## config.mk

```make
export PLATFORM = ihp-sg13g2
export DESIGN_NAME = cisr_channel_feeder
export DESIGN_NICKNAME = d
export VERILOG_FILES = /design/src/rtl/cisr_channel_feeder.sv
export SDC_FILE = /design/constraint.sdc
export NUM_CORES = 2
export LEC_CHECK = 0
export CAP_MARGIN = 10
export CORE_MARGIN = 20
export CORE_UTILIZATION = 50
export DETAILED_ROUTE_END_ITERATION = 8
export DONT_BUFFER_PORTS = 1
export HOLD_SLACK_MARGIN = 0.08
export PLACE_DENSITY = 0.68
export SYNTH_ARGS = -nofsm -noshare
export SYNTH_HDL_FRONTEND = slang
export SYNTH_SLANG_ARGS = --single-unit
```

## constraint.sdc

```tcl
create_clock -name clk -period 1.7 [get_ports clk]
set_input_delay 0.17 -clock clk [delete_from_list [all_inputs] [get_ports clk]]
set_output_delay 0.17 -clock clk [all_outputs]
set_load 0.02 [all_outputs]
```

## src/rtl/cisr_channel_feeder.sv

```systemverilog
// CISR stream feeder: fetches packed slot and row_len words from two read ports
// and demultiplexes them into per-channel FWFT FIFOs, dropping padding entries.
module cisr_channel_feeder #(
    parameter int CHANNELS   = 4,
    parameter int VAL_W      = 32,
    parameter int COL_W      = 16,
    parameter int LEN_W      = 16,
    parameter int ADDR_W     = 16,
    parameter int FIFO_DEPTH = 8
) (
    input  logic                              clk,
    input  logic                              rst,
    input  logic                              start,
    input  logic [ADDR_W-1:0]                 slot_base,
    input  logic [ADDR_W-1:0]                 slot_count,
    input  logic [ADDR_W-1:0]                 len_base,
    input  logic [ADDR_W-1:0]                 len_count,
    output logic [ADDR_W-1:0]                 slot_addr,
    output logic                              slot_rd_en,
    input  logic [CHANNELS*(VAL_W+COL_W)-1:0] slot_data,
    output logic [ADDR_W-1:0]                 len_addr,
    output logic                              len_rd_en,
    input  logic [CHANNELS*LEN_W-1:0]         len_data,
    output logic [CHANNELS*VAL_W-1:0]         matrix_val,
    output logic [CHANNELS*COL_W-1:0]         col_id,
    output logic [CHANNELS-1:0]               nz_empty,
    input  logic [CHANNELS-1:0]               nz_rd_en,
    output logic [CHANNELS*LEN_W-1:0]         row_len,
    output logic [CHANNELS-1:0]               row_len_empty,
    input  logic [CHANNELS-1:0]               row_len_rd_en,
    output logic                              busy,
    output logic                              done
);

    localparam int SLOT_W = VAL_W + COL_W;
    localparam int PTR_W  = $clog2(FIFO_DEPTH);
    localparam int CNT_W  = PTR_W + 1;

    typedef enum logic [1:0] {IDLE, FETCH, FLUSH} state_t;

    state_t              state, state_next;
    logic [ADDR_W-1:0]   slot_left, len_left;
    logic                slot_inflight, len_inflight;
    logic [CHANNELS-1:0] nz_room, len_room;

    always_ff @(posedge clk) begin
        if (rst) state <= IDLE;
        else     state <= state_next;
    end

    always_comb begin
        state_next = state;
        busy       = 1'b0;
        done       = 1'b0;
        case (state)
            IDLE: begin
                if (start) state_next = FETCH;
            end
            FETCH: begin
                busy = 1'b1;
                if (slot_left == '0 && len_left == '0) state_next = FLUSH;
            end
            FLUSH: begin
                busy = 1'b1;
                if (!slot_inflight && !len_inflight) begin
                    done       = 1'b1;
                    state_next = IDLE;
                end
            end
            default: state_next = IDLE;
        endcase
    end

    // A read is only issued when every FIFO can absorb it plus the word already in flight.
    assign slot_rd_en = !rst && (state == FETCH) && (slot_left != '0) && (&nz_room);
    assign len_rd_en  = !rst && (state == FETCH) && (len_left != '0) && (&len_room);

    always_ff @(posedge clk) begin
        if (rst) begin
            slot_addr     <= '0;
            len_addr      <= '0;
            slot_left     <= '0;
            len_left      <= '0;
            slot_inflight <= 1'b0;
            len_inflight  <= 1'b0;
        end else begin
            slot_inflight <= slot_rd_en;
            len_inflight  <= len_rd_en;
            if (state == IDLE && start) begin
                slot_addr <= slot_base;
                slot_left <= slot_count;
                len_addr  <= len_base;
                len_left  <= len_count;
            end else begin
                if (slot_rd_en) begin
                    slot_addr <= slot_addr + ADDR_W'(1);
                    slot_left <= slot_left - ADDR_W'(1);
                end
                if (len_rd_en) begin
                    len_addr <= len_addr + ADDR_W'(1);
                    len_left <= len_left - ADDR_W'(1);
                end
            end
        end
    end

    for (genvar g = 0; g < CHANNELS; g++) begin : g_ch
        logic [SLOT_W-1:0] nz_mem [FIFO_DEPTH];
        logic [LEN_W-1:0]  len_mem [FIFO_DEPTH];
        logic [PTR_W-1:0]  nz_wp, nz_rp, len_wp, len_rp;
        logic [CNT_W-1:0]  nz_cnt, len_cnt;
        logic              nz_push, nz_pop, len_push, len_pop;

        assign nz_push  = slot_inflight && (slot_data[g*SLOT_W +: COL_W] != {COL_W{1'b1}});
        assign nz_pop   = nz_rd_en[g] && (nz_cnt != '0);
        assign len_push = len_inflight;
        assign len_pop  = row_len_rd_en[g] && (len_cnt != '0);

        always_ff @(posedge clk) begin
            if (nz_push)  nz_mem[nz_wp]   <= slot_data[g*SLOT_W +: SLOT_W];
            if (len_push) len_mem[len_wp] <= len_data[g*LEN_W +: LEN_W];
        end

        always_ff @(posedge clk) begin
            if (rst) begin
                nz_wp   <= '0;
                nz_rp   <= '0;
                nz_cnt  <= '0;
                len_wp  <= '0;
                len_rp  <= '0;
                len_cnt <= '0;
            end else begin
                if (nz_push) nz_wp <= nz_wp + PTR_W'(1);
                if (nz_pop)  nz_rp <= nz_rp + PTR_W'(1);
                if (nz_push && !nz_pop)      nz_cnt <= nz_cnt + CNT_W'(1);
                else if (!nz_push && nz_pop) nz_cnt <= nz_cnt - CNT_W'(1);
                if (len_push) len_wp <= len_wp + PTR_W'(1);
                if (len_pop)  len_rp <= len_rp + PTR_W'(1);
                if (len_push && !len_pop)      len_cnt <= len_cnt + CNT_W'(1);
                else if (!len_push && len_pop) len_cnt <= len_cnt - CNT_W'(1);
            end
        end

        assign matrix_val[g*VAL_W +: VAL_W] = nz_mem[nz_rp][COL_W +: VAL_W];
        assign col_id[g*COL_W +: COL_W]     = nz_mem[nz_rp][0 +: COL_W];
        assign nz_empty[g]                  = (nz_cnt == '0);
        assign row_len[g*LEN_W +: LEN_W]    = len_mem[len_rp];
        assign row_len_empty[g]             = (len_cnt == '0);

        assign nz_room[g]  = ({1'b0, nz_cnt} + {{CNT_W{1'b0}}, slot_inflight}) < (CNT_W+1)'(FIFO_DEPTH);
        assign len_room[g] = ({1'b0, len_cnt} + {{CNT_W{1'b0}}, len_inflight}) < (CNT_W+1)'(FIFO_DEPTH);
    end

endmodule

```

-- Word level (Yosys, flattened, before mapping)
Memories as Yosys holds them, arrays and structs flattened. A register that Yosys moved wholly into a read port is not among the register bits.
Cells that the tools add are included.
- output and inout port bits: 300
- memories: 8
- RAM bits: 2048
- flip-flop bits (word level): 148
- equal/unequal tests: 9
- $lt $le $gt $ge: 8
- multiplexer cells: 57
- reductions and logical operators: 86
- $add $sub $neg: 44
- memory list (name ; depth ; bits a word ; rd ports ; clocked after memory_dff ; wr ports ; RTL line ; text):
    g_ch[0].nz_mem ; 8 ; 48 ; 1 ; 1 ; 1 ; 108 ; logic [SLOT_W-1:0] nz_mem [FIFO_DEPTH];
    g_ch[1].nz_mem ; 8 ; 48 ; 1 ; 1 ; 1 ; 108 ;
    g_ch[2].nz_mem ; 8 ; 48 ; 1 ; 1 ; 1 ; 108 ;
    g_ch[3].nz_mem ; 8 ; 48 ; 1 ; 1 ; 1 ; 108 ;
    g_ch[0].len_mem ; 8 ; 16 ; 1 ; 1 ; 1 ; 109 ; logic [LEN_W-1:0] len_mem [FIFO_DEPTH];
    g_ch[1].len_mem ; 8 ; 16 ; 1 ; 1 ; 1 ; 109 ;
    2 more memories ; -- ; -- ; -- ; -- ; -- ; -- ;
- operators with widths (operator ; number):
    16-bit two-way mux ; 8
    4-bit two-way mux ; 16
    16-bit != test (second input constant) ; 4
    3-bit by 1-bit adder with 3-bit output (second input constant) ; 16
    3-bit two-way mux ; 16
    4-bit by 1-bit adder with 5-bit output ; 8
    5-bit by 4-bit < comparator with 1-bit output (second input constant) ; 8
    1-bit logical AND ; 36
    16-bit by 1-bit adder with 16-bit output (second input constant) ; 2
    4-bit by 1-bit adder with 4-bit output (second input constant) ; 8
    16-bit logical NOT ; 2
    4-bit logical NOT ; 8
    16-bit nonzero test ; 2
    4-bit nonzero test ; 8
    16-bit by 1-bit subtractor with 16-bit output (second input constant) ; 2
    4-bit by 1-bit subtractor with 4-bit output (second input constant) ; 8
    2-bit nonzero test ; 10
    1-bit logical NOT ; 15
    1-bit two-way mux ; 13
    4-bit AND reduction ; 2
    2-bit two-way mux ; 3
    2-bit != test (second input constant) ; 3
    2-bit case mux with 3 select lines ; 1
    3-bit AND reduction ; 1
    other kinds (4) ; 4

-- Logic depth before layout (Yosys ltp)
- depth in word-level cells: 6
- gate-level depth with buffers: 12
- depth with buffers taken out: 6

-- Worst setup path after synthesis
Ideal clock, no wire load.
- path kind: register to register
- start point: register len_left[3]
- end point: register len_left[6]
- arrival: 1.307 ns
- path buffers: 5
- cell stages (with the launch flop): 12
- period minus slack after synthesis: 1.434 ns
- setup slack: 0.266 ns
- data required time: 1.573 ns
- cell sequence: dfrbpq_1 -> buf_8 -> or4_1 -> buf_4 -> nor4_2 -> buf_8 -> a221oi_1 -> buf_8 -> buf_16 -> nand3b_1 -> xor2_1 -> a21oi_2
- word-level cells in the longest chain between the ends: 4
- ends and longest elaborated chain (item ; RTL line ; text):
    start: declaration ; 42 ; logic [ADDR_W-1:0] slot_left, len_left;
    start signal: assignment ; 93 ; len_left <= len_count;
    start signal: assignment ; 101 ; len_left <= len_left - ADDR_W'(1);
    parallel branches: the longest is 4 deep, another holds 16-bit by 1-bit subtractor with 16-bit output ; -- ;
Parallel ways; which one is timed is not known. The select of a mux whose other input is x is not followed.
A chain may end at the register's enable or synchronous reset.

-- Worst setup path after layout
- start point: input slot_data[58]
- end point: register g_ch[1].nz_cnt[0]
- word-level cells in the longest chain between the ends: 5
- ends and longest elaborated chain (item ; RTL line ; text):
    start: declaration ; 20 ; input logic [CHANNELS*(VAL_W+COL_W)-1:0] slot_data,
    16-bit != test (*) ; 114 ; assign nz_push = slot_inflight && (slot_data[g*SLOT_W +: COL_W] != {COL_W{1'b1}});
    1-bit logical AND (*) ; 114 ;
    1-bit logical NOT ; 136 ; else if (!nz_push && nz_pop) nz_cnt <= nz_cnt - CNT_W'(1);
    1-bit logical AND ; 136 ;
    2-bit nonzero test (no line) ; -- ;
    end signal: assignment ; 135 ; if (nz_push && !nz_pop) nz_cnt <= nz_cnt + CNT_W'(1);
    end signal: assignment ; 136 ;
    end: declaration ; 111 ; logic [CNT_W-1:0] nz_cnt, len_cnt;
Mark *: on every way between the ends. The rest lies on a longest branch, timed or not.

==> impl_metrics.csv <==
group,metric,value,unit
power,max-vdd-ir-drop,0.0176,V
worst_setup_path,path_max_fanout,8,
worst_setup_path,cp_top_family,"buffers and inverters",
cells_and_area,layout.core_utilization,63.2,%
floorplan,num_tap_cells,0,
cts,cts_htree_levels,6,
sta,finalSetupViolCount,13,
synth,yosys.cell_count.top_type,"sg13g2_mux2_1",
sta,fmaxAchievable,568,MHz
routing,first_iter_violations,2305,
worst_setup_path,timing.critical_path.arrival,2.10,ns
floorplan,chipHeight,655,um
cts,numCtsBuffers,359,
synth,synth.lib_cells_used.distinct,38,
status,failing_checks,"max-fanout violations, negative setup slack",
routing,remaining_drc_errors,0,
sta,finalHoldViolations,0,
routing,antenna_violating_nets_post_route,0,
place,detailed_place_hpwl,262000,um
place,placed_cells,8830,
floorplan,start_util,50.5,%
worst_setup_path,critPathBufInv,4,
global_route,pin_count_of_the_biggest_net_entering_global_routing,52,
worst_setup_path,cell_repeated_most_along_the_worst_path,"sg13g2_dlygate4sd3_1",
cts,clk_path_buf_depth,4,
floorplan,top_level_ports,631,
cells_and_area,layout-drive-gt1-share,14.0,%
global_route,grt_pass1_wl,530000,um
sta,final.period_utilization,104,%
worst_setup_path,timing.reg2reg.setup_slack,-0.05,ns
synth,synthCells,6661,
worst_setup_path,cell_depth_of_the_worst_flop_to_flop_path,11,
synth,yosys_register_bits,2220,
cells_and_area,final_nets,10100,
worst_setup_path,critical_path_class,"primary input to register",
synth,synth_area,0.189,mm^2
synth,syn_avg_cell_area,28.4,um^2
cells_and_area,fillCellCount,16100,
sta,tightest_slew,0.495,ns
sta,layout_setup_ws,-0.0606,ns
sta,rsz0062_at_grt,"yes",
synth,synth_flop_cell,"sg13g2_dfrbpq_1",
floorplan,fp.dieW,655,um
sta,worst_clock_skew,0.0217,ns
worst_setup_path,cp_num_cells,9,
synth,post_synth_main_area_contributors,"sg13g2_dfrbpq_1, sg13g2_mux2_1, sg13g2_mux4_1",
cts,path_clk_slew,0.03,ns
place,place.port_buffers,0,
synth,synth.yosys.seq_area_share,57.5,%
routing,vias,58600,
cts,clk_latency,0.47,ns
sta,timing.final.crit_period,1.76,ns
routing,viasPerCell,5.94,
worst_setup_path,required_time_at_the_worst_slack_endpoint,2.04,ns
worst_setup_path,critical_path.startpoint_type,"primary input",
worst_setup_path,timing.critical_path.cells,"dlygate4sd3_1 -> buf_2 -> nand4_1 -> nor4_2 -> nor2b_2 -> buf_1 -> xnor2_1 -> nor2_1 -> dlygate4sd3_1",
place,routabilityCongestion,0.524,
global_route,antenna_found_initial,53,
sta,finalMaxSlewViolations,0,
cells_and_area,area_growth,25.1,%
cts,tritoncts,"done",
worst_setup_path,critical_path.endpoint,"g_ch[1].nz_cnt[0]",
sta,number_of_max_fanout_violations_in_the_final_report,1,
worst_setup_path,crit-reg2reg-capture,"len_addr[12]",
global_route,first_global_vias,65000,
global_route,gr-usage-all-layers,10.5,%
cells_and_area,area.sequential,0.109,mm^2
routing,drtPass1Iterations,5,
synth,yosys-top-cells-count,"sg13g2_mux2_1, sg13g2_dfrbpq_1, sg13g2_mux4_1",
worst_setup_path,critical_path.max_stage_delay,0.42,ns
power,cellLeakagePower,10800,nW
synth,yosysTopAreaCell,"sg13g2_dfrbpq_1",
sta,slew-limit-headroom,80.3,%
power,power_density,640,mW/mm^2
synth,netlist.area_leader.share,57.5,%
worst_setup_path,critPathLaunch,"slot_data[58]",
cells_and_area,multiInputGateArea,0.0700,mm^2
job,drv.max_cap_violation_count,0,
hold_path,worstHoldPathType,"primary input to register",
routing,final_wirelength,365000,um
routing,avgRoutedWirePerCell,37.0,um
floorplan,fp.dieArea,0.429,mm^2
floorplan,placement_rows,161,
floorplan,core-area,0.374,mm^2
cells_and_area,finish.cell_count_without_fillers,9857,
synth,synthesis.yosys.warnings,1,
worst_setup_path,setup.worst_path.end_class,"register",
worst_setup_path,critical_path.reg2reg.startpoint,"g_ch[3].len_cnt[2]",
cts,cts_root_buffer,"sg13g2_buf_16",
global_route,globalRoute.totalOverflow,0,
cts,clock_sinks,2220,
place,place_ws,-0.396,ns
worst_setup_path,cpMaxStageDelayCell,"sg13g2_dlygate4sd3_1",
status,run_status,"finished, violations left",
worst min-delay path by stage:
stage | cells past startpoint | slack (ns) | start | to
2_1_floorplan | 2 | 0.26 | slot_count[13] | slot_left[13]
3_3_place_gp | 2 | 0.28 | len_base[15] | len_addr[15]
3_5_place_dp | 2 | 0.27 | len_base[15] | len_addr[15]
4_1_cts | 6 | 0.09 | slot_data[109] | g_ch[2].nz_wp[0]
6_report | 6 | 0.26 | slot_data[110] | g_ch[2].nz_wp[0]
5_1_grt | 2 | 0.08 | slot_data[7] | g_ch[0].nz_mem[1][7]
cell usage in the layout, fill, tap and decap left out, drive strengths merged:
cell | netlist | final
a21o | 4 | 4
a21oi | 74 | 74
a221oi | 5 | 5
a22oi | 11 | 11
and2 | 21 | 21
and3 | 7 | 7
and4 | 6 | 6
antennanp | 0 | 13
buf | 814 | 1347
dfrbpq | 2220 | 2220
dlygate4sd2 | 0 | 1
dlygate4sd3 | 0 | 429
inv | 21 | 22
mux2 | 2315 | 2315
mux4 | 512 | 512
nand2 | 66 | 66
nand2b | 35 | 35
nand3 | 74 | 74
nand3b | 10 | 10
nand4 | 48 | 48
nor2 | 145 | 145
nor2b | 26 | 26
nor3 | 29 | 29
nor4 | 21 | 21
o21ai | 64 | 64
or2 | 8 | 8
or3 | 4 | 4
or4 | 8 | 8
tiehi | 1 | 2220
xnor2 | 40 | 40
xor2 | 72 | 72
report_power, final:
group | total [mW] | internal, mW | switching [mW]
Clock | 50.9 | 34.3 | 16.6
Sequential | 79.0 | 77.1 | 1.97
Combinational | 21.3 | 11.1 | 10.2
Total | 151 | 122 | 28.8
metrics by stage:
stage	TNS, ns	total power [mW]	hold WS, ns	instance area, um^2
floorplan	0	93.1	0.264	205000
global placement	-100.45	97.8	0.277	203000
detailed placement	-119.27	98.1	0.275	203000
CTS	-21.65	152	0.0885	235000
global route	-30.02	156	0.0837	236000
finish	-0.227	151	0.258	236000
metal layers:
metal,wire length (um),share of wire [%],GRT usage (%),vias to the layer above
Metal1,-,-,-,30700
Metal5,443,0.12,0,-
Metal4,5300,1.5,0.239,62
Metal2,197000,54,25.2,27200
Metal3,163000,45,17.4,596
cells by family (layout without fill, tap and decap cells):
kind of cell | after synthesis | in the layout | synth area share [%]
flip-flops | 2220 | 2220 | 57.5
XOR/XNOR | 112 | 112 | 0.860
buffers and inverters | 835 | 1799 | 5.76
AND/OR/NAND/NOR | 508 | 508 | 2.48
AO/OA/AOI/OAI | 158 | 158 | 0.811
multiplexers | 2827 | 2827 | 32.5
other | 1 | 2233 | 0.00384
flip-flops by register name, summed over array words and instances, names as in the netlist, named ones only:
signal and count:
g_ch.nz_wp 12, g_ch.len_rp 12, g_ch.nz_cnt 16, g_ch.nz_rp 12, g_ch.len_push 1, g_ch.len_mem 512
state 2, slot_addr 16, g_ch.nz_mem 1536, g_ch.len_cnt 16, slot_inflight 1, len_addr 16
g_ch.len_wp 12, slot_left 16, len_left 16
worst reg2reg max path, delay by kind of cell, from the launching register on:
| kind | cells | stage delay, ns |
|---|---|---|
| xor+xnor | 1 | 0.16 |
| buf+inv | 5 | 0.56 |
| simple gates | 3 | 0.41 |
| compound gates | 2 | 0.29 |
| flops | 1 | 0.21 |
what timing repair did:
action,4_1_cts,5_1_grt
cloned,0,0
setup buffers,102,62
hold buffers,420,10
gates resized for setup,693,183
setup endpoints to repair,1211,681
hold endpoints to repair,2214,10
pin swaps,8,32
cell type report:
type | count | area share [%]
antenna | 13 | 0.0299
clock buffer | 401 | 7.70
clock inverter | 1 | 0.00461
inverter | 21 | 0.0484
multi-input combinational | 3605 | 29.6
sequential | 2220 | 46.0
tie | 2220 | 6.82
timing repair buffer | 1376 | 9.77
Power figures use the tool's default switching activity.
